File: config.mk
export PLATFORM = asap7
export DESIGN_NAME = lcd_tile_sequencer_flat
export DESIGN_NICKNAME = d
export VERILOG_FILES = /design/src/rtl/lcd_pkg.sv /design/src/rtl/lcd_tile_sequencer_if.sv /design/src/rtl/lcd_tile_sequencer.sv /design/src/flat_wrapper.sv
export SDC_FILE = /design/constraint.sdc
export NUM_CORES = 1
export LEC_CHECK = 0
export ABC_CLOCK_PERIOD_IN_PS = 275
export BUFFER_PORTS_ARGS = -buffer_cell BUFx2_ASAP7_75t_R
export CAP_MARGIN = 25
export CORE_MARGIN = 1.5
export CORE_UTILIZATION = 45
export CORNER = BC
export DETAILED_ROUTE_END_ITERATION = 12
export GPL_ROUTABILITY_DRIVEN = 0
export PLACE_DENSITY = 0.78
export SYNTH_ARGS = -nofsm -noshare
export SYNTH_HDL_FRONTEND = slang
export SYNTH_SLANG_ARGS = --single-unit
File: constraint.sdc
# times in ps, capacitances in fF
create_clock -name clk -period 275 [get_ports clk]
set_clock_uncertainty 15 [all_clocks]
set_input_delay 13.75 -clock clk [delete_from_list [all_inputs] [get_ports clk]]
set_output_delay 13.75 -clock clk [all_outputs]
set_load 0.5 [all_outputs]
File: src/rtl/lcd_pkg.sv
// Shared definitions for the LCD tile sequencer: FSM states, panel command
// opcodes, panel/tile geometry defaults and the window-parameter byte picker.
package lcd_pkg;

    typedef enum logic [2:0] {
        S_IDLE,
        S_CASET_CMD,
        S_CASET_PRM,
        S_PASET_CMD,
        S_PASET_PRM,
        S_RAMWR_CMD,
        S_PIXELS,
        S_ADVANCE
    } state_t;

    localparam logic [7:0]  LCD_CMD_CASET    = 8'h2A;
    localparam logic [7:0]  LCD_CMD_PASET    = 8'h2B;
    localparam logic [7:0]  LCD_CMD_RAMWR    = 8'h2C;

    localparam int          PANEL_W          = 240;
    localparam int          PANEL_H          = 320;
    localparam int          TILE_W_DEF       = 20;
    localparam int          TILE_H_DEF       = 20;
    localparam int          TILES_X_DEF      = PANEL_W / TILE_W_DEF;
    localparam int          TILES_Y_DEF      = PANEL_H / TILE_H_DEF;
    localparam logic [15:0] BORDER_COLOR_DEF = 16'h0000;

    // Window parameters go out as start MSB, start LSB, end MSB, end LSB.
    function automatic logic [7:0] window_byte(input logic [15:0] origin,
                                               input logic [15:0] span,
                                               input logic [1:0]  idx);
        logic [15:0] last_v;
        last_v = origin + span;
        case (idx)
            2'd0:    window_byte = origin[15:8];
            2'd1:    window_byte = origin[7:0];
            2'd2:    window_byte = last_v[15:8];
            default: window_byte = last_v[7:0];
        endcase
    endfunction

endpackage

File: src/rtl/lcd_tile_sequencer_if.sv
// Handshake/bus bundle around the tile sequencer: frame control, tile origin
// from the address generator, pixel source stream and LCD bus-write stream.
interface lcd_tile_sequencer_if;
    logic        start;
    logic        busy;
    logic        frame_done;
    logic [15:0] col_start;
    logic [15:0] row_start;
    logic        addr_en;
    logic [15:0] pix_data;
    logic        pix_valid;
    logic        pix_ready;
    logic [15:0] lcd_word;
    logic        lcd_dc;
    logic        lcd_valid;
    logic        lcd_ready;

    modport master (
        input  start, col_start, row_start, pix_data, pix_valid, lcd_ready,
        output busy, frame_done, addr_en, pix_ready, lcd_word, lcd_dc, lcd_valid
    );

    modport slave (
        output start, col_start, row_start, pix_data, pix_valid, lcd_ready,
        input  busy, frame_done, addr_en, pix_ready, lcd_word, lcd_dc, lcd_valid
    );
endinterface

File: src/rtl/lcd_tile_sequencer.sv
// Frame-fill controller: for every tile it programs the column/page window,
// opens a memory write, streams one tile of pixels to the LCD bus engine and
// then advances the external tile address generator.
// Optional build macro LCD_TILE_BORDER_EN: draws the first row and column of
// every tile in BORDER_COLOR instead of taking them from the pixel stream.
module lcd_tile_sequencer
    import lcd_pkg::*;
#(
    parameter int          TILE_W    = TILE_W_DEF,
    parameter int          TILE_H    = TILE_H_DEF,
    parameter int          TILES_X   = TILES_X_DEF,
    parameter int          TILES_Y   = TILES_Y_DEF,
    parameter logic [7:0]  CMD_CASET = LCD_CMD_CASET,
    parameter logic [7:0]  CMD_PASET = LCD_CMD_PASET,
    parameter logic [7:0]  CMD_RAMWR = LCD_CMD_RAMWR
`ifdef LCD_TILE_BORDER_EN
    ,
    parameter logic [15:0] BORDER_COLOR = BORDER_COLOR_DEF
`endif
) (
    input  logic                 clk,
    input  logic                 rstn,
    lcd_tile_sequencer_if.master bus
);

    localparam int NUM_TILES  = TILES_X * TILES_Y;
    localparam int TILE_CNT_W = (NUM_TILES > 1) ? $clog2(NUM_TILES) : 1;
    localparam logic [TILE_CNT_W-1:0] TILE_LAST = TILE_CNT_W'(NUM_TILES - 1);
    localparam logic [15:0] COL_SPAN = 16'(TILE_W - 1);
    localparam logic [15:0] ROW_SPAN = 16'(TILE_H - 1);

    state_t                state_q;
    state_t                state_d;
    logic [1:0]            prm_q;
    logic [TILE_CNT_W-1:0] tile_q;
    logic                  frame_done_q;
    logic                  pix_last;
    logic                  lcd_hs;
    logic                  valid_c;
    logic [15:0]           word_c;
    logic                  dc_c;
    logic                  pix_ready_c;
    logic                  addr_en_c;

`ifdef LCD_TILE_BORDER_EN
    localparam int X_W = (TILE_W > 1) ? $clog2(TILE_W) : 1;
    localparam int Y_W = (TILE_H > 1) ? $clog2(TILE_H) : 1;
    localparam logic [X_W-1:0] X_LAST = X_W'(TILE_W - 1);
    localparam logic [Y_W-1:0] Y_LAST = Y_W'(TILE_H - 1);

    logic [X_W-1:0] x_q;
    logic [Y_W-1:0] y_q;
    logic           on_border;

    assign on_border = (x_q == '0) || (y_q == '0);
    assign pix_last  = (x_q == X_LAST) && (y_q == Y_LAST);

    // Track the in-tile raster position of the next word leaving in PIXELS.
    always_ff @(posedge clk or negedge rstn) begin
        if (!rstn) begin
            x_q <= '0;
            y_q <= '0;
        end else if (state_q == S_PIXELS && lcd_hs) begin
            if (x_q == X_LAST) begin
                x_q <= '0;
                y_q <= (y_q == Y_LAST) ? '0 : y_q + 1'b1;
            end else begin
                x_q <= x_q + 1'b1;
            end
        end
    end
`else
    localparam int PIX_W = $clog2(TILE_W * TILE_H);
    localparam logic [PIX_W-1:0] PIX_LAST = PIX_W'(TILE_W * TILE_H - 1);

    logic [PIX_W-1:0] pix_q;

    assign pix_last = (pix_q == PIX_LAST);

    // Count pixel words accepted by the bus engine within the current tile.
    always_ff @(posedge clk or negedge rstn) begin
        if (!rstn) begin
            pix_q <= '0;
        end else if (state_q == S_PIXELS && lcd_hs) begin
            pix_q <= pix_last ? '0 : pix_q + 1'b1;
        end
    end
`endif

    assign lcd_hs = valid_c & bus.lcd_ready;

    // State register.
    always_ff @(posedge clk or negedge rstn) begin
        if (!rstn) begin
            state_q <= S_IDLE;
        end else begin
            state_q <= state_d;
        end
    end

    // Parameter byte index, tile index and the registered end-of-frame pulse.
    always_ff @(posedge clk or negedge rstn) begin
        if (!rstn) begin
            prm_q        <= 2'd0;
            tile_q       <= '0;
            frame_done_q <= 1'b0;
        end else begin
            frame_done_q <= (state_q == S_ADVANCE) && (tile_q == TILE_LAST);
            if ((state_q == S_CASET_PRM || state_q == S_PASET_PRM) && bus.lcd_ready) begin
                prm_q <= prm_q + 2'd1;
            end
            if (state_q == S_ADVANCE) begin
                tile_q <= (tile_q == TILE_LAST) ? '0 : tile_q + 1'b1;
            end
        end
    end

    // Next-state decode and bus outputs for each step of the tile sequence.
    always_comb begin
        state_d     = state_q;
        valid_c     = 1'b0;
        word_c      = 16'h0000;
        dc_c        = 1'b0;
        pix_ready_c = 1'b0;
        addr_en_c   = 1'b0;
        case (state_q)
            S_IDLE: begin
                if (bus.start) state_d = S_CASET_CMD;
            end
            S_CASET_CMD: begin
                valid_c = 1'b1;
                word_c  = {8'h00, CMD_CASET};
                if (bus.lcd_ready) state_d = S_CASET_PRM;
            end
            S_CASET_PRM: begin
                valid_c = 1'b1;
                dc_c    = 1'b1;
                word_c  = {8'h00, window_byte(bus.col_start, COL_SPAN, prm_q)};
                if (bus.lcd_ready && prm_q == 2'd3) state_d = S_PASET_CMD;
            end
            S_PASET_CMD: begin
                valid_c = 1'b1;
                word_c  = {8'h00, CMD_PASET};
                if (bus.lcd_ready) state_d = S_PASET_PRM;
            end
            S_PASET_PRM: begin
                valid_c = 1'b1;
                dc_c    = 1'b1;
                word_c  = {8'h00, window_byte(bus.row_start, ROW_SPAN, prm_q)};
                if (bus.lcd_ready && prm_q == 2'd3) state_d = S_RAMWR_CMD;
            end
            S_RAMWR_CMD: begin
                valid_c = 1'b1;
                word_c  = {8'h00, CMD_RAMWR};
                if (bus.lcd_ready) state_d = S_PIXELS;
            end
            S_PIXELS: begin
                dc_c = 1'b1;
`ifdef LCD_TILE_BORDER_EN
                if (on_border) begin
                    valid_c = 1'b1;
                    word_c  = BORDER_COLOR;
                end else begin
                    valid_c     = bus.pix_valid;
                    pix_ready_c = bus.lcd_ready;
                    word_c      = bus.pix_data;
                end
`else
                valid_c     = bus.pix_valid;
                pix_ready_c = bus.lcd_ready;
                word_c      = bus.pix_data;
`endif
                if (valid_c && bus.lcd_ready && pix_last) state_d = S_ADVANCE;
            end
            S_ADVANCE: begin
                addr_en_c = 1'b1;
                state_d   = (tile_q == TILE_LAST) ? S_IDLE : S_CASET_CMD;
            end
            default: state_d = S_IDLE;
        endcase
    end

    assign bus.busy       = (state_q != S_IDLE);
    assign bus.frame_done = frame_done_q;
    assign bus.addr_en    = addr_en_c;
    assign bus.lcd_valid  = valid_c;
    assign bus.lcd_word   = word_c;
    assign bus.lcd_dc     = dc_c;
    assign bus.pix_ready  = pix_ready_c;

endmodule
File: src/flat_wrapper.sv
// flat-port wrapper written by rule: the top's interface ports become plain ports
module lcd_tile_sequencer_flat import lcd_pkg::*;
#(
    parameter int          TILE_W    = TILE_W_DEF,
    parameter int          TILE_H    = TILE_H_DEF,
    parameter int          TILES_X   = TILES_X_DEF,
    parameter int          TILES_Y   = TILES_Y_DEF,
    parameter logic [7:0]  CMD_CASET = LCD_CMD_CASET,
    parameter logic [7:0]  CMD_PASET = LCD_CMD_PASET,
    parameter logic [7:0]  CMD_RAMWR = LCD_CMD_RAMWR

)
  (clk, rstn, bus_start, bus_col_start, bus_row_start, bus_pix_data, bus_pix_valid, bus_lcd_ready, bus_busy, bus_frame_done, bus_addr_en, bus_pix_ready, bus_lcd_word, bus_lcd_dc, bus_lcd_valid);
  lcd_tile_sequencer_if bus_i ();
  input  logic clk;
  input  logic rstn;
  input wire logic [$bits(bus_i.start)-1:0] bus_start;
  input wire logic [$bits(bus_i.col_start)-1:0] bus_col_start;
  input wire logic [$bits(bus_i.row_start)-1:0] bus_row_start;
  input wire logic [$bits(bus_i.pix_data)-1:0] bus_pix_data;
  input wire logic [$bits(bus_i.pix_valid)-1:0] bus_pix_valid;
  input wire logic [$bits(bus_i.lcd_ready)-1:0] bus_lcd_ready;
  output wire logic [$bits(bus_i.busy)-1:0] bus_busy;
  output wire logic [$bits(bus_i.frame_done)-1:0] bus_frame_done;
  output wire logic [$bits(bus_i.addr_en)-1:0] bus_addr_en;
  output wire logic [$bits(bus_i.pix_ready)-1:0] bus_pix_ready;
  output wire logic [$bits(bus_i.lcd_word)-1:0] bus_lcd_word;
  output wire logic [$bits(bus_i.lcd_dc)-1:0] bus_lcd_dc;
  output wire logic [$bits(bus_i.lcd_valid)-1:0] bus_lcd_valid;
  assign bus_i.start = bus_start;
  assign bus_i.col_start = bus_col_start;
  assign bus_i.row_start = bus_row_start;
  assign bus_i.pix_data = bus_pix_data;
  assign bus_i.pix_valid = bus_pix_valid;
  assign bus_i.lcd_ready = bus_lcd_ready;
  assign bus_busy = bus_i.busy;
  assign bus_frame_done = bus_i.frame_done;
  assign bus_addr_en = bus_i.addr_en;
  assign bus_pix_ready = bus_i.pix_ready;
  assign bus_lcd_word = bus_i.lcd_word;
  assign bus_lcd_dc = bus_i.lcd_dc;
  assign bus_lcd_valid = bus_i.lcd_valid;
  lcd_tile_sequencer #(.TILE_W(TILE_W), .TILE_H(TILE_H), .TILES_X(TILES_X), .TILES_Y(TILES_Y), .CMD_CASET(CMD_CASET), .CMD_PASET(CMD_PASET), .CMD_RAMWR(CMD_RAMWR)) u_core (.clk(clk), .rstn(rstn), .bus(bus_i));
endmodule
File: asap7_excerpts/config.mk
# From asap7/config.mk (excerpt)
# A value set with ?= is a default, which the design's own settings replace.
export DONT_USE_CELLS          = *x1p*_ASAP7* *xp*_ASAP7*
export DONT_USE_CELLS          += SDF* ICG*
export IO_PLACER_H             ?= M4
export IO_PLACER_V             ?= M5
export PLACE_DENSITY ?= 0.60
export MIN_ROUTING_LAYER       ?= M2
export MIN_CLK_ROUTING_LAYER   ?= M4
export MAX_ROUTING_LAYER       ?= M7
File: asap7_excerpts/tech.lef
# From asap7/lef/asap7_tech_1x_201209.lef (excerpt)
LAYER M1
  TYPE ROUTING ;
  DIRECTION VERTICAL ;
  PITCH 0.036 ;
  WIDTH 0.018 ;
END M1
LAYER M2
  TYPE ROUTING ;
  DIRECTION HORIZONTAL ;
  WIDTH 0.018 ;
  PITCH 0.045 0.036 ;
END M2
LAYER M3
  TYPE ROUTING ;
  DIRECTION VERTICAL ;
  PITCH 0.036 ;
  WIDTH 0.018 ;
END M3
LAYER M4
  TYPE ROUTING ;
  DIRECTION HORIZONTAL ;
  PITCH 0.048 ;
  WIDTH 0.024 ;
END M4
LAYER M5
  TYPE ROUTING ;
  DIRECTION VERTICAL ;
  PITCH 0.048 ;
  WIDTH 0.024 ;
END M5
LAYER M6
  TYPE ROUTING ;
  DIRECTION HORIZONTAL ;
  PITCH 0.064 ;
  WIDTH 0.032 ;
END M6
LAYER M7
  TYPE ROUTING ;
  DIRECTION VERTICAL ;
  PITCH 0.064 ;
  WIDTH 0.032 ;
  TYPE ROUTING ;
  DIRECTION VERTICAL ;
END M7
# From asap7/lef/asap7sc7p5t_28_R_1x_220121a.lef (excerpt)
SITE asap7sc7p5t
  CLASS CORE ;
  SIZE 0.054 BY 0.270 ;
END asap7sc7p5t
File: asap7_excerpts/setRC.tcl
# From asap7/setRC.tcl (excerpt)
# Resistance in kohm and capacitance in fF, per um of wire. Final timing uses extracted values instead.
set_layer_rc -layer M2 -resistance 4.62311E-02 -capacitance 1.84542E-01
set_layer_rc -layer M3 -resistance 3.63251E-02 -capacitance 1.53955E-01
set_layer_rc -layer M4 -resistance 2.03083E-02 -capacitance 1.89434E-01
set_layer_rc -layer M5 -resistance 1.93005E-02 -capacitance 1.71593E-01
set_layer_rc -layer M6 -resistance 1.18619E-02 -capacitance 1.76146E-01
set_layer_rc -layer M7 -resistance 1.25311E-02 -capacitance 1.47030E-01
set_wire_rc -signal -resistance 3.23151E-02 -capacitance 1.73323E-01
set_wire_rc -clock -resistance 5.13971E-02 -capacitance 1.44549E-01
File: asap7_excerpts/cells.lib
/* An excerpt, not the whole library; the values are those that the flow read. It holds, for a
   selection of cell families, the type with the most instances after synthesis (run 1). Some cells
   of the worst setup path after layout (run 1) are included. Some of that path's arcs have their
   delay table, with only the index points near the path's slews and loads. Where several tables fit
   an arc's edges, the slowest sets its delay; tables that set no delay on this path are left out.
   The other tables are samples, cut to their first index points. All files have the units and
   conditions of the first. Everything else is left out. */
/* asap7/lib/NLDM/asap7sc7p5t_AO_RVT_FF_nldm_211120.lib.gz */
library (asap7sc7p5t_AO_RVT_FF_nldm_211120) {
  delay_model : table_lookup;
  capacitive_load_unit (1,ff);
  leakage_power_unit : "1pW";
  time_unit : "1ps";
  voltage_unit : "1V";
  nom_temperature : 0;
  nom_voltage : 0.77;
  operating_conditions (PVT_0P77V_0C) {
    process : 1;
    temperature : 0;
    voltage : 0.77;
  }
  lu_table_template (delay_template_7x7_x1) {
    variable_1 : input_net_transition;
    variable_2 : total_output_net_capacitance;
  }
  power_lut_template (power_template_7x7_x1) {
    variable_1 : input_transition_time;
    variable_2 : total_output_net_capacitance;
  }
  cell (AO21x1_ASAP7_75t_R) {
    area : 0.08748;
    leakage_power () {
      value : 82.0151;
    }
    pin (Y) {
      direction : output;
      function : "(A1 * A2) + (B)";
      timing () {
        related_pin : "B";
        timing_sense : positive_unate;
        timing_type : combinational;
        when : "(!A1 * A2)";
        cell_fall (delay_template_7x7_x1) {
          index_1 ("5, 10");
          index_2 ("0.72, 1.44, 2.88");
          values ( \
            "14.9859, 17.1689, 20.9613", \
            "16.1007, 18.2854, 22.0666" \
          );
        }
      }
      internal_power () {
        related_pin : "B";
        when : "(!A1 * !A2)";
        rise_power (power_template_7x7_x1) {
          index_1 ("5, 10, 20");
          index_2 ("0.72, 1.44");
          values ( \
            "0.124563, 0.130423", \
            "0.118582, 0.123404", \
            "0.11508, 0.119451" \
          );
        }
      }
    }
    pin (A1) {
      direction : input;
      capacitance : 0.620008;
    }
    pin (A2) {
      direction : input;
      capacitance : 0.634173;
    }
    pin (B) {
      direction : input;
      capacitance : 0.634463;
    }
  }
}
/* asap7/lib/NLDM/asap7sc7p5t_INVBUF_RVT_FF_nldm_220122.lib.gz */
library (asap7sc7p5t_INVBUF_RVT_FF_nldm_211120) {
  lu_table_template (delay_template_7x7_x1) {
    variable_1 : input_net_transition;
    variable_2 : total_output_net_capacitance;
  }
  cell (BUFx2_ASAP7_75t_R) {
    area : 0.0729;
    pin (Y) {
      direction : output;
      function : "A";
      timing () {
        related_pin : "A";
        timing_sense : positive_unate;
        timing_type : combinational;
        cell_fall (delay_template_7x7_x1) {
          index_1 ("5, 10");
          index_2 ("1.44, 2.88, 5.76");
          values ( \
            "13.3951, 15.6055, 19.421", \
            "15.033, 17.2451, 21.0313" \
          );
        }
      }
    }
    pin (A) {
      direction : input;
      capacitance : 0.577042;
    }
  }
}
/* asap7/lib/NLDM/asap7sc7p5t_OA_RVT_FF_nldm_211120.lib.gz */
library (asap7sc7p5t_OA_RVT_FF_nldm_211120) {
  lu_table_template (delay_template_7x7_x1) {
    variable_1 : input_net_transition;
    variable_2 : total_output_net_capacitance;
  }
  cell (OA211x2_ASAP7_75t_R) {
    area : 0.11664;
    pin (Y) {
      direction : output;
      function : "(A1 * B * C) + (A2 * B * C)";
      timing () {
        related_pin : "C";
        timing_sense : positive_unate;
        timing_type : combinational;
        when : "(A1 * A2 * B)";
        cell_fall (delay_template_7x7_x1) {
          index_1 ("5, 10");
          index_2 ("1.44, 2.88, 5.76");
          values ( \
            "27.1437, 30.0481, 34.6625", \
            "28.6706, 31.5883, 36.2155" \
          );
        }
      }
    }
    pin (A1) {
      direction : input;
      capacitance : 0.541166;
    }
    pin (A2) {
      direction : input;
      capacitance : 0.570419;
    }
    pin (B) {
      direction : input;
      capacitance : 0.437017;
    }
    pin (C) {
      direction : input;
      capacitance : 0.447261;
    }
  }
}
/* asap7/lib/NLDM/asap7sc7p5t_SIMPLE_RVT_FF_nldm_211120.lib.gz */
library (asap7sc7p5t_SIMPLE_RVT_FF_nldm_250407) {
  lu_table_template (delay_template_7x7) {
    variable_1 : input_net_transition;
    variable_2 : total_output_net_capacitance;
  }
  cell (AND2x2_ASAP7_75t_R) {
    area : 0.08748;
    cell_leakage_power : 91.3895;
    leakage_power () {
      value : 91.3895;
    }
    pin (Y) {
      direction : output;
      function : "(A * B)";
    }
    pin (A) {
      direction : input;
      capacitance : 0.565527;
    }
    pin (B) {
      direction : input;
      capacitance : 0.577011;
    }
  }
  cell (OR3x1_ASAP7_75t_R) {
    area : 0.08748;
    cell_leakage_power : 72.8067;
    leakage_power () {
      value : 72.8067;
    }
    pin (Y) {
      direction : output;
      function : "(A) + (B) + (C)";
    }
    pin (A) {
      direction : input;
      capacitance : 0.653695;
    }
    pin (B) {
      direction : input;
      capacitance : 0.613187;
    }
    pin (C) {
      direction : input;
      capacitance : 0.646268;
    }
  }
  cell (OR3x2_ASAP7_75t_R) {
    area : 0.10206;
    pin (Y) {
      direction : output;
      function : "(A) + (B) + (C)";
      timing () {
        related_pin : "C";
        timing_sense : positive_unate;
        timing_type : combinational;
        cell_fall (delay_template_7x7) {
          index_1 ("10, 20");
          index_2 ("1.44, 2.88");
          values ( \
            "25.3237, 28.2422", \
            "27.023, 29.9376" \
          );
        }
      }
    }
    pin (A) {
      direction : input;
      capacitance : 0.654571;
    }
    pin (B) {
      direction : input;
      capacitance : 0.613134;
    }
    pin (C) {
      direction : input;
      capacitance : 0.643408;
    }
  }
}
/* asap7/lib/NLDM/asap7sc7p5t_SEQ_RVT_FF_nldm_220123.lib */
library (asap7sc7p5t_SEQ_RVT_FF_nldm_220123) {
  power_lut_template (passive_power_template_7x1) {
    variable_1 : input_transition_time;
  }
  cell (DFFASRHQNx1_ASAP7_75t_R) {
    area : 0.37908;
    leakage_power () {
      value : 190.671;
    }
    pin (QN) {
      direction : output;
      function : "IQN";
    }
    pin (CLK) {
      direction : input;
      capacitance : 0.503152;
      internal_power () {
        when : "(!D * !RESETN * !SETN * !QN)";
        rise_power (passive_power_template_7x1) {
          index_1 ("5, 10, 20");
          values ( \
            "0.3345, 0.32966, 0.324972" \
          );
        }
      }
    }
    pin (D) {
      direction : input;
      capacitance : 0.623429;
    }
    pin (RESETN) {
      direction : input;
      capacitance : 0.802909;
    }
    pin (SETN) {
      direction : input;
      capacitance : 1.16446;
    }
    ff (IQN,IQNN) {
      clear : "!SETN";
      clocked_on : "CLK";
      next_state : "!D";
      preset : "!RESETN";
    }
  }
}
# [Word-level counts from Yosys, hierarchy flattened]
# Index checks and enable logic that the tools add are counted.
[totals] register_bits=23 word_cells=61
[op_classes] n_reduce_logical=13 n_addsub=5 n_eq_ne=19 bitwise_logic=1 mux=18
[op_table] cell="$pmux W16 S6" count=1
[op_table] cell="$pmux W8 S3" count=2
[op_table] cell="$add A16 B5 Y16 const B" count=2
[op_table] cell="$pmux W3 S8" count=1
[op_table] cell="$mux W3" count=7
[op_table] cell="$ne A2 B2 Y1 const B" count=7
[op_table] cell="$eq A3 B3 Y1 const B" count=4
[op_table] cell="$add A9 B1 Y9 const B" count=1
[op_table] cell="$eq A9 B9 Y1 const B" count=1
[op_table] cell="$mux W9" count=1
[op_table] cell="$add A8 B1 Y8 const B" count=1
[op_table] cell="$eq A8 B8 Y1 const B" count=1
[op_table] cell="$mux W8" count=1
[op_table] cell="$reduce_and A7 Y1" count=1
[op_table] cell="$eq A3 B2 Y1 const B" count=2
[op_table] cell="$logic_and A1 B1 Y1" count=6
[op_table] cell="$reduce_or A5 Y1" count=1
[op_table] cell="$eq A2 B2 Y1 const B" count=2
[op_table] cell="$mux W1" count=4
[op_table] cell="$eq A3 B1 Y1 const B" count=1
[op_table] cell="$logic_not A3 Y1" count=1
[op_table] cell="$reduce_bool A3 Y1" count=1
[op_table] cell="$reduce_or A3 Y1" count=1
[op_table] cell="$add A2 B1 Y2 const B" count=1
[op_table] cell="other kinds (5)" count=5

# [Logic depth before layout (Yosys ltp)]
# Gate-level depths: netlist (run 1).
[depth] depth_word=5 mapped_depth=8

# [Least setup slack after synthesis (run 1)]
# OpenSTA, ideal clock, no wires.
[synth_path] path_type="register to register" start="reg u_core.state_q[0]" end="reg u_core.pix_q[8]" t_arrival_ps=197.2 path_slack_ps=56.9 setup_ps=5.9 path_stages_with_launch=7 required_time_ps=254.1 cell_sequence="DFFASRHQNx1 -> INVx2 -> OR3x1 -> OR4x1 -> OR2x2 -> OR3x1 -> OA211x2"
[synth_via] elab_chain_len=5 elab_cells_between_ends=10
[synth_rtl] item="start, declared" line="lcd_tile_sequencer.sv:32" source="state_t state_q;"
[synth_rtl] item="start signal, assigned" line="lcd_tile_sequencer.sv:97" source="state_q <= state_d;"
[synth_rtl] item="$eq A3 B1 Y1 (tied with other cells)" line="lcd_tile_sequencer.sv:126" source="case (state_q)"
[synth_rtl] item="$reduce_or A5 Y1 (no source line)"
[synth_rtl] item="$pmux W1 S2" line="lcd_tile_sequencer.sv:126"
[synth_rtl] item="$and A1 B1 Y1" line="lcd_tile_sequencer.sv:90" source="assign lcd_hs = valid_c & bus.lcd_ready;"
[synth_rtl] item="$logic_and A1 B1 Y1 (*)" line="lcd_tile_sequencer.sv:84" source="end else if (state_q == S_PIXELS && lcd_hs) begin"
[synth_rtl] item="end signal, assigned" line="lcd_tile_sequencer.sv:85" source="pix_q <= pix_last ? '0 : pix_q + 1'b1;"
[synth_rtl] item="end, declared" line="lcd_tile_sequencer.sv:76" source="logic [PIX_W-1:0] pix_q;"
# Every way passes the cells marked *; elsewhere a longest branch is shown, timed or not.
# A chain may end at the register's enable or synchronous reset.

# [Final worst setup path (run 1)]
[layout_path] start="reg u_core.prm_q[0]" end="out bus_lcd_word[2]"
[layout_via] elab_chain_len=3 elab_cells_between_ends=6
[layout_rtl] item="start, declared" line="lcd_tile_sequencer.sv:34" source="logic [1:0] prm_q;"
[layout_rtl] item="start signal, assigned" line="lcd_tile_sequencer.sv:110" source="prm_q <= prm_q + 2'd1;"
[layout_rtl] item="$eq A2 B2 Y1 (tied with other cells)" line="lcd_pkg.sv:34" source="case (idx)"
[layout_rtl] item="$pmux W8 S3" line="lcd_pkg.sv:34"
[layout_rtl] item="$pmux W16 S6 (*)" line="lcd_tile_sequencer.sv:126"
[layout_rtl] item="end, declared" line="flat_wrapper.sv:27" source="output wire logic [$bits(bus_i.lcd_word)-1:0] bus_lcd_word;"
# Marked as above.

# [Use of the excerpt's cells after synthesis (run 1)]
[synth_cells_by_type] cell_type="AO21x1" count=37 area_um2=3.237
[synth_cells_by_type] cell_type="AND2x2" count=26 area_um2=2.274
[synth_cells_by_type] cell_type="DFFASRHQNx1" count=23 area_um2=8.719
[synth_cells_by_type] cell_type="OR3x1" count=20 area_um2=1.750
[synth_cells_by_type] cell_type="OA211x2" count=16 area_um2=1.866
[synth_cells_by_type] cell_type="BUFx2" count=11 area_um2=0.802
[synth_cells_by_type] cell_type="OR3x2" count=1 area_um2=0.102
[synth_cells_by_type] cell_type="types not in the excerpt (28)" count=174 area_um2=19.056
[synth_cells_by_type] cell_type="total" count=308 area_um2=37.806

# [Cell delays on the worst setup path of the routed design (run 1)]
# With extracted wires. A load is pins plus wire; the timer also models wire resistance, so a delay can differ from the table's value at that load.
[layout_path_start] path_type="register to output" launch_clock_arrival_ps=35.5
[layout_path_arcs] cell_type="DFFASRHQNx1" arc="CLK->QN" edge_in_out="rise->fall" wire_delay_in_ps=0.0 input_transition_ps=30.6 output_load_fF=3.03 cell_delay_ps=53.7
[layout_path_arcs] cell_type="BUFx10" arc="A->Y" edge_in_out="fall->fall" wire_delay_in_ps=0.2 input_transition_ps=28.1 output_load_fF=25.12 cell_delay_ps=27.0
[layout_path_arcs] cell_type="AND2x2" arc="A->Y" edge_in_out="fall->fall" wire_delay_in_ps=2.9 input_transition_ps=22.9 output_load_fF=0.69 cell_delay_ps=19.4
[layout_path_arcs] cell_type="AO21x1" arc="B->Y" edge_in_out="fall->fall" wire_delay_in_ps=0.1 input_transition_ps=5.7 output_load_fF=0.82 cell_delay_ps=15.4
[layout_path_arcs] cell_type="OA211x2" arc="A2->Y" edge_in_out="fall->fall" wire_delay_in_ps=0.1 input_transition_ps=8.2 output_load_fF=0.49 cell_delay_ps=21.2
[layout_path_arcs] cell_type="OA211x2" arc="C->Y" edge_in_out="fall->fall" wire_delay_in_ps=0.0 input_transition_ps=8.9 output_load_fF=1.15 cell_delay_ps=27.7
[layout_path_arcs] cell_type="OR3x2" arc="C->Y" edge_in_out="fall->fall" wire_delay_in_ps=0.2 input_transition_ps=10.3 output_load_fF=0.59 cell_delay_ps=23.7
[layout_path_arcs] cell_type="BUFx2" arc="A->Y" edge_in_out="fall->fall" wire_delay_in_ps=0.0 input_transition_ps=7.8 output_load_fF=1.17 cell_delay_ps=13.8
[layout_path_end] t_arrival_ps=241.0 required_time_ps=246.2 path_slack_ps=5.2

==> results of run 1 <==
repair_timing:
| item | 4_1_cts | 5_1_grt |
|---|---|---|
| resized for setup | 2 | 6 |
| setup endpoints to repair | 3 | 4 |
| hold buffers | 7 | 0 |
| setup buffers | 1 | 2 |
| hold endpoints to repair | 26 | 0 |
flip-flops by register name, indices dropped and copies added, names as in the netlist:
| register | flops |
|---|---|
| u_core.prm_q | 2 |
| u_core.state_q | 3 |
| u_core.bus.frame_done | 1 |
| u_core.tile_q | 8 |
| u_core.pix_q | 9 |
worst max path at each step:
stage / start / to / slack [ps]
finish: u_core.prm_q[0]$_DFFE_PN0P_ / bus_lcd_word[2] / 5
global route: u_core.prm_q[0]$_DFFE_PN0P_ / bus_lcd_word[1] / 0.1
CTS: u_core.prm_q[0]$_DFFE_PN0P_ / bus_lcd_word[1] / 2
detailed placement: u_core.state_q[2]$_DFFE_PN0P_ / bus_lcd_word[2] / 37
global placement: u_core.state_q[2]$_DFFE_PN0P_ / bus_lcd_word[2] / 40
floorplan: u_core.state_q[0]$_DFFE_PN0P_ / u_core.pix_q[8]$_DFFE_PN0P_ / 57
layer usage:
layer | routed length [um] | up-vias | global-route usage [%]
M1 | - | 1257 | -
M2 | 324 | 1736 | 16.31
M3 | 420 | 208 | 13.96
M4 | 106 | 38 | 1.738
M5 | 44 | 0 | 2.258
M6 | 0 | 0 | 0
M7 | 0 | - | 0
critical path, stage by stage (launching register included):
cell	delay, ps
DFFASRHQNx1	54
BUFx10	27
AND2x2	19
AO21x1	15
OA211x2	21
OA211x2	28
OR3x2	24
BUFx2	14
layout make-up:
| type | instances | area share, % |
|---|---|---|
| clock buffers | 4 | 0.9712 |
| flip-flops and latches | 23 | 18.73 |
| well taps | 66 | 4.135 |
| tie cells | 23 | 2.162 |
| repair buffers | 93 | 15.26 |
| inverters | 19 | 1.880 |
| multi-input cells | 246 | 56.86 |
kinds of logic after synthesis:
family                    Yosys count  share of synthesized area [%]
AOI/OAI and AO/OA                  98                          27.81
xor gates and xnor gates           32                          13.77
buffers and inverters              38                          6.980
DFF                                23                          23.06
other                               1                         0.1157
and+or+nand+nor                   116                          28.27
cells in the final DEF (no fill, tap or decap), types with 13 or more instances in the layout:
master / n
DFFASRHQNx1: 23
OA21x2: 13
BUFx2: 84
INVx1: 16
XOR2x2: 16
OR3x1: 20
AND2x2: 25
TIEHIx1: 23
AND3x1: 21
OA211x2: 16
AO21x1: 37
OAI21x1: 14
where the power goes:
part | total [mW] | switching, mW | leakage, nW | internal (mW)
clock | 0.0787 | 0.0391 | 0.359 | 0.0396
combinational | 0.727 | 0.325 | 25.3 | 0.402
sequential | 0.216 | 0.0479 | 2.60 | 0.168
per-stage QoR:
step | util (%) | total power [mW] | worst slack (ps) | instances
after floorplan | - | 0.7894 | 56.89 | 330
final | 57.24 | 1.021 | 5.206 | 474
after CTS | 56.79 | 1.005 | 2.104 | 472
after global routing | 57.24 | 1.055 | 0.1439 | 474
after detailed placement | 55.44 | 0.9198 | 37.49 | 460
after global placement | 55.44 | 0.9150 | 39.97 | 460
synthesized netlist by cell type:
master / number / area share [%]
XOR2x1: 4 / 1.9
BUFx2: 11 / 2.1
AND5x1: 1 / 0.31
OA211x2: 16 / 4.9
AND4x1: 4 / 1.1
OR4x1: 5 / 1.3
OR2x2: 11 / 2.5
AOI21x1: 5 / 1.5
XNOR2x2: 11 / 4.7
OA21x2: 13 / 3.5
BUFx6f: 5 / 1.9
TIEHIx1: 1 / 0.12
XOR2x2: 16 / 6.8
AND3x1: 21 / 4.9
OAI21x1: 14 / 4.3
NAND2x1: 9 / 2.1
NOR2x1: 12 / 2.8
AO221x1: 9 / 3.5
AND2x2: 26 / 6.0
AO22x2: 1 / 0.39
AND2x6: 1 / 0.46
INVx1: 18 / 2.1
XNOR2x1: 1 / 0.46
OR5x1: 1 / 0.31
OR3x4: 1 / 0.35
AOI22x1: 1 / 0.39
AO22x1: 2 / 0.69
OR3x2: 1 / 0.27
OR3x1: 20 / 4.6
NOR3x1: 2 / 0.85
AO21x1: 37 / 8.6
INVx2: 1 / 0.15
DFFASRHQNx1: 23 / 23
BUFx3: 3 / 0.69
AND2x4: 1 / 0.39
==> results.md, run 1 <==
- Netlist cell types: 35
- Clock sink total: 23
- FF/Latch Area: 8.719 sq um
- Max cap viols: 0
- DR DRC count: 0
- Worst hold-check path type: in2async
- Synth warnings: 1
- DR WL/cell: 1.890 um
- Die Span Y: 12.17 um
- Worst skew pair latency: 37 ps
- H-tree levels: 1
- Final Cell Area: 46.54 sq um
- Cell area after placement: 45.08 sq um
- Antenna viol nets, final: 0
- Final max-slew violation count: 0
- Initial Utilization: 46.49%
- Die area: 148.0 sq um
- Via density: 6.833
- FP Rows: 33
- Reg2reg setup slack: 38 ps
- Min cycle time layout: 269.8 ps
- Longest Clk Path Bufs: 2
- GRT overflow: 0
- IO Pins: 75
- Run status: finished clean
- Port Buffers: 74
- Diode count: 0
- Worst hold slack: 1.379 ps
- Die Wd: 12.17 um
- Crit Reg-Reg Endpoint: u_core.tile_q[7]$_DFFE_PN0P_
- CTS tree: built
- P_leak: 28.23 nW
- Multi-input gate area: 26.46 sq um
- Register bit total from synthesis: 23
- Cell Area, Synth: 37.81 sq um
- Core ar.: 81.31 sq um
- Worst slew pin tran: 74.13 ps
- Final hold violations: 0
- Synthesized area per cell: 0.1227 sq um
- Critical Path Fanout Max: 26
- PwrDens: 21,940 nW/um^2
- Vias in the first global route: 3,024
- GRT Resource Usage Total: 7.053%
- Final WL: 896 um
- Worst setup EP type: output pin
- Cts bufs inserted: 3
- Achievable Freq: 3.707 GHz
- Mapped Cells: 308
- Clk pin slew, worst setup/hold paths: 31 ps
- CTS root buf: BUFx2
- Critical Path AT: 241 ps
- Sequential area share after synthesis: 23.06%
- R2R cell count: 6
- First-pass GRT wire length: 1423 um
- Final setup TNS: 0 ps
- RSZ-0062 raised after global routing: false
- Crit start category: flop
- P&R area growth vs syn: 23.10%
- Final nets: 462
- Reg-to-reg startpoint: u_core.state_q[0]$_DFFE_PN0P_
- DRT iter0 DRCs: 101
- Critical Setup Path Class: reg2out
- Final period util: 98.11%
- Via count: 3,239
- Largest net degree at the start of global routing: 27
- Fraction of layout cells with a size suffix above 1: 48.53%
- Worst IR Drop VDD: 5437 uV
- Detail Placement HPWL: 727.6 um
- CP required: 246 ps
- Max_slew headroom: 76.83%
- DR pass1 iterations: 4
- Final setup vio count: 0
- FILL cells: 457
Note: power is estimated with default switching activity, not from simulation.
==> inputs of run 2 (changes only) <==
--- a/config.mk
+++ b/config.mk
@@ -14,6 +14,7 @@
 export DETAILED_ROUTE_END_ITERATION = 12
 export GPL_ROUTABILITY_DRIVEN = 0
 export PLACE_DENSITY = 0.78
+export SETUP_SLACK_MARGIN = 20.0
 export SYNTH_ARGS = -nofsm -noshare
 export SYNTH_HDL_FRONTEND = slang
 export SYNTH_SLANG_ARGS = --single-unit
==> results.md, run 2 (synthesized netlist as in run 1, its figures left out) <==
- Run status: finished clean
- Achievable Freq: 3.776 GHz
- Final period util: 96.31%
- Non-filler cells, final: 493
- Worst hold-check path type: in2async
- Max cap viols: 0
- Clk pwr share: 7.0%
- Seq pwr share: 18.9%
- Die Wd: 12.17 um
- Crit start category: flop
- Vias in the first global route: 3,074
- Fin worst setup slack: 10.16 ps
- CTS tree: built
- DR WL/cell: 1.917 um
- DP Cell Count: 460
- Diode count: 0
- P_leak: 29.69 nW
- GRT Resource Usage Total: 7.212%
- Largest net degree at the start of global routing: 24
- DR pass1 iterations: 4
- Final WL: 945 um
- Final max-slew violation count: 0
- IO Pins: 75
- Logic pwr share: 74.1%
- Final nets: 481
- Worst IR Drop VDD: 5882 uV
- RSZ-0062 raised after global routing: true
- Pre-CTS setup slack: 37.49 ps
- First-pass GRT wire length: 1452 um
- Detail Placement HPWL: 727.6 um
- Clock sink total: 23
- Longest Clk Path Bufs: 2
- FP Rows: 33
- Clk pin slew, worst setup/hold paths: 31 ps
- Die area: 148.0 sq um
- CTS root buf: BUFx2
- Via count: 3,395
- H-tree levels: 1
- Die Span Y: 12.17 um
- Fraction of layout cells with a size suffix above 1: 51.05%
- Final setup vio count: 0
- Most frequent cells in the layout: BUFx2, AO21x1, BUFx3
- P&R area growth vs syn: 27.92%
- Most common cell after layout, fill and taps aside: BUFx2
- Max_slew headroom: 77.48%
- Switching share of power: 39.43%
- Cts bufs inserted: 3
- Port Buffers: 74
- CP required: 246 ps
- PwrDens: 23,280 nW/um^2
- Worst setup EP type: output pin
- DR DRC count: 0
- DRT iter0 DRCs: 100
- Net Sw Power: 0.4440 mW
- Int Power: 0.6820 mW
- Largest registers: u_core.pix_q (9), u_core.tile_q (8), u_core.state_q (3)
- Critical Setup Path Class: reg2out
- Core ar.: 81.31 sq um
- Via density: 6.886
- Worst skew pair latency: 37 ps
- Critical Path AT: 236 ps
- Worst hold slack: 1.479 ps
- Max reg flops: 9
- Worst slew pin tran: 72.08 ps
- GRT overflow: 0
- Initial Utilization: 46.49%
- Final hold violations: 0
- Final setup TNS: 0 ps
- Antenna viol nets, final: 0
- Critical Path Fanout Max: 6
- Reg with most FFs: u_core.pix_q
- Min cycle time layout: 264.8 ps
[run 2: final timing paths]
kind	to	slack, ps	from	depth (start not counted)
worst min register to register	u_core.tile_q[7]$_DFFE_PN0P_	28	u_core.tile_q[7]$_DFFE_PN0P_	1
worst min-delay path	u_core.tile_q[7]$_DFFE_PN0P_	1	rstn	4
max in group asynchronous	u_core.tile_q[2]$_DFFE_PN0P_	226	rstn	4
min in group clk	u_core.prm_q[0]$_DFFE_PN0P_	4	bus_lcd_ready	4
worst max-delay path	bus_lcd_word[1]	10	u_core.prm_q[0]$_DFFE_PN0P_	8
worst max register to register	u_core.tile_q[7]$_DFFE_PN0P_	30	u_core.state_q[0]$_DFFE_PN0P_	7
[run 2: layout make-up]
cell class | count | area (sq um)
well taps | 66 | 1.925
repair inverters | 1 | 0.05832
multi-input cells | 246 | 26.54
fillers | 451 | 32.95
tie cells | 23 | 1.006
inverters | 19 | 0.9331
clock buffers | 4 | 0.4520
repair buffers | 111 | 8.733
flip-flops and latches | 23 | 8.719
[run 2: power groups by stage]
stage	Combinational [mW]	Sequential, mW	Clock [mW]
3_5_place_dp	0.699	0.220	0
3_3_place_gp	0.696	0.219	0
5_1_grt	0.861	0.216	0.0823
6_report	0.834	0.213	0.0792
4_1_cts	0.761	0.210	0.0795
2_1_floorplan	0.580	0.210	0
[run 2: layer usage]
metal  share of wire, %  track usage, %  routed length [um]
M2                   35           16.65                 328
M3                   48           14.45                 452
M4                   13           1.765                 126
M5                  3.9           2.120                  37
M6                    0               0                   0
M7                    0               0                   0
[run 2: worst max-delay path: stages (launching register included)]
cell and delay (ps):
DFFASRHQNx1 61, BUFx6f 23, AND2x4 14, AO21x1 15, AO22x2 19, AO21x1 14, AO221x1 23, AO21x1 17
BUFx3 12
[run 2: what timing repair did]
action                                  4_1_cts  5_1_grt
hold buffers                                  7        0
cloned                                        1        3
endpoints found under the hold margin        26        0
pin swaps                                     0        8
setup buffers                                 8       10
resized for setup                            12        8
endpoints found under the setup margin        8        8
[run 2: metrics by stage]
| step | total power [mW] | utilization, % | instance area (sq um) |
|---|---|---|---|
| after floorplan | 0.7894 | - | 38.77 |
| after global placement | 0.9150 | 55.44 | 45.08 |
| after detailed placement | 0.9198 | 55.44 | 45.08 |
| after CTS | 1.050 | 57.83 | 47.02 |
| after global routing | 1.159 | 59.48 | 48.36 |
| final | 1.126 | 59.48 | 48.36 |
==> inputs of run 3 (changes only) <==
--- a/config.mk
+++ b/config.mk
@@ -14,7 +14,7 @@
 export DETAILED_ROUTE_END_ITERATION = 12
 export GPL_ROUTABILITY_DRIVEN = 0
 export PLACE_DENSITY = 0.78
-export SETUP_SLACK_MARGIN = 20.0
+export SETUP_SLACK_MARGIN = 50.0
 export SYNTH_ARGS = -nofsm -noshare
 export SYNTH_HDL_FRONTEND = slang
 export SYNTH_SLANG_ARGS = --single-unit
==> results.md, run 3 (synthesized netlist as in run 1, its figures left out) <==
- Run status: finished clean
- Longest Clk Path Bufs: 2
- Worst slew pin tran: 74.15 ps
- Final setup TNS: 0 ps
- FF/Latch Area: 8.719 sq um
- FILL cells: 432
- Int Power: 0.7143 mW
- Max reg flops: 9
- Vias in the first global route: 3,123
- GRT Resource Usage Total: 7.493%
- Clk pwr share: 6.7%
- FP Rows: 33
- Switching share of power: 39.19%
- Logic pwr share: 75.2%
- Die Span Y: 12.17 um
- DRT iter0 DRCs: 85
- Largest registers: u_core.pix_q (9), u_core.tile_q (8), u_core.state_q (3)
- Via count: 3,476
- Min cycle time layout: 263.8 ps
- Seq pwr share: 18.1%
- WP buf/inv: 2
- Via density: 6.911
- Achievable Freq: 3.790 GHz
- Most common cell after layout, fill and taps aside: BUFx2
- Detail Placement HPWL: 727.6 um
- Antenna viol nets, final: 0
- H-tree levels: 1
- P_leak: 31.58 nW
- Max_slew headroom: 76.83%
- CP required: 246 ps
- Net Sw Power: 0.4603 mW
- Final max-slew violation count: 0
- CP most frequent cell: AO21x1
- Die Wd: 12.17 um
- CP max stage delay: 61 ps
- Die area: 148.0 sq um
- Final hold violations: 0
- Slowest stage cell on the critical path: DFFASRHQNx1
- Fraction of layout cells with a size suffix above 1: 52.86%
- GRT overflow: 0
- Final nets: 491
- Worst setup EP type: output pin
- Critical Path Fanout Max: 6
- CTS tree: built
- Final period util: 95.94%
- DR WL/cell: 1.974 um
- RSZ-0062 raised after global routing: true
- Port Buffers: 74
- IO Pins: 75
- Core ar.: 81.31 sq um
- Most frequent cells in the layout: BUFx2, AO21x1, BUFx3
- Crit Reg-Reg Endpoint: u_core.pix_q[8]$_DFFE_PN0P_
- PwrDens: 23,660 nW/um^2
- Largest net degree at the start of global routing: 24
- P&R area growth vs syn: 31.31%
- Final WL: 993 um
- Clock sink total: 23
- DR DRC count: 0
- Clk pin slew, worst setup/hold paths: 29 ps
- Crit start category: flop
- First-pass GRT wire length: 1502 um
- Critical Path AT: 235 ps
- Multi-input gate area: 26.62 sq um
- Worst IR Drop VDD: 6277 uV
- Cts bufs inserted: 3
- DR pass1 iterations: 4
- Worst hold slack: 1.961 ps
- Diode count: 0
- Critical Setup Path Class: reg2out
- R2R cell count: 8
- Reg2reg setup slack: 39 ps
- Sequence of cells on the critical path: BUFx6f > AND2x4 > AO21x1 > AO22x2 > AO21x1 > AO221x1 > AO21x1 > BUFx3
- Worst hold-check path type: in2async
- Reg with most FFs: u_core.pix_q
- CTS root buf: BUFx2
- Top delay family on crit path: compound AO/OA/AOI/OAI gates
- Worst skew pair latency: 36 ps
- Initial Utilization: 46.49%
- Final setup vio count: 0
- Reg-to-reg startpoint: u_core.state_q[1]$_DFFE_PN0P_
- Max cap viols: 0
run 3: per-layer routing:
| layer | global-route usage, % | vias to the layer above | routed length, um |
|---|---|---|---|
| M3 | 15.27 | 274 | 478 |
| M4 | 1.872 | 37 | 125 |
| M1 | - | 1316 | - |
| M6 | 0 | 0 | 0 |
| M7 | 0 | - | 0 |
| M5 | 2.065 | 0 | 42 |
| M2 | 17.08 | 1849 | 348 |
run 3: layout make-up:
class | instances | area share [%]
Tie cell | 23 | 2.026
Inverter | 19 | 1.880
Multi-Input combinational cell | 246 | 53.63
Clock buffer | 4 | 0.9104
Sequential cell | 23 | 17.56
Timing Repair Buffer | 121 | 20.00
Timing Repair inverter | 1 | 0.1175
Tap cell | 66 | 3.877
run 3: worst max path at each step:
stage / startpoint / endpoint / slack [ps] / depth (start not counted)
floorplan: u_core.state_q[0]$_DFFE_PN0P_ / u_core.pix_q[8]$_DFFE_PN0P_ / 57 / 6
global placement: u_core.state_q[2]$_DFFE_PN0P_ / bus_lcd_word[2] / 40 / 6
detailed placement: u_core.state_q[2]$_DFFE_PN0P_ / bus_lcd_word[2] / 37 / 6
CTS: u_core.prm_q[0]$_DFFE_PN0P_ / bus_lcd_word[2] / 11 / 7
global route: u_core.prm_q[0]$_DFFE_PN0P_ / bus_lcd_word[1] / 4 / 8
finish: u_core.prm_q[0]$_DFFE_PN0P_ / bus_lcd_word[1] / 11 / 8
run 3: repair_timing:
| item | CTS | global route |
|---|---|---|
| hold endpoints to repair | 26 | 0 |
| gates cloned | 3 | 1 |
| hold buffers | 7 | 0 |
| pin swaps | 12 | 13 |
| setup buffers | 14 | 14 |
| setup endpoints to repair | 20 | 21 |
| gates resized for setup | 22 | 11 |
run 3: worst min-delay path, stage by stage:
cell,delay (ps)
BUFx2,10
BUFx2,11
BUFx2,11
BUFx2,35
run 3: metrics by stage:
| stage | utilization [%] | instances | cell area (sq um) | power (mW) | worst slack, ps |
|---|---|---|---|---|---|
| after detailed placement | 55.44 | 460 | 45.08 | 0.9198 | 37.49 |
| after CTS | 58.92 | 488 | 47.91 | 1.088 | 11.33 |
| after global placement | 55.44 | 460 | 45.08 | 0.9150 | 39.97 |
| after floorplan | - | 330 | 38.77 | 0.7894 | 56.89 |
| after global routing | 61.05 | 503 | 49.64 | 1.207 | 3.846 |
| final | 61.05 | 503 | 49.64 | 1.175 | 11.16 |
run 3: power by group through the flow:
stage | clock network (mW) | registers (mW) | logic (mW)
finish | 0.0790 | 0.213 | 0.883
global route | 0.0820 | 0.216 | 0.909
CTS | 0.0795 | 0.211 | 0.797
detailed placement | 0 | 0.220 | 0.699
global placement | 0 | 0.219 | 0.696
floorplan | 0 | 0.210 | 0.580
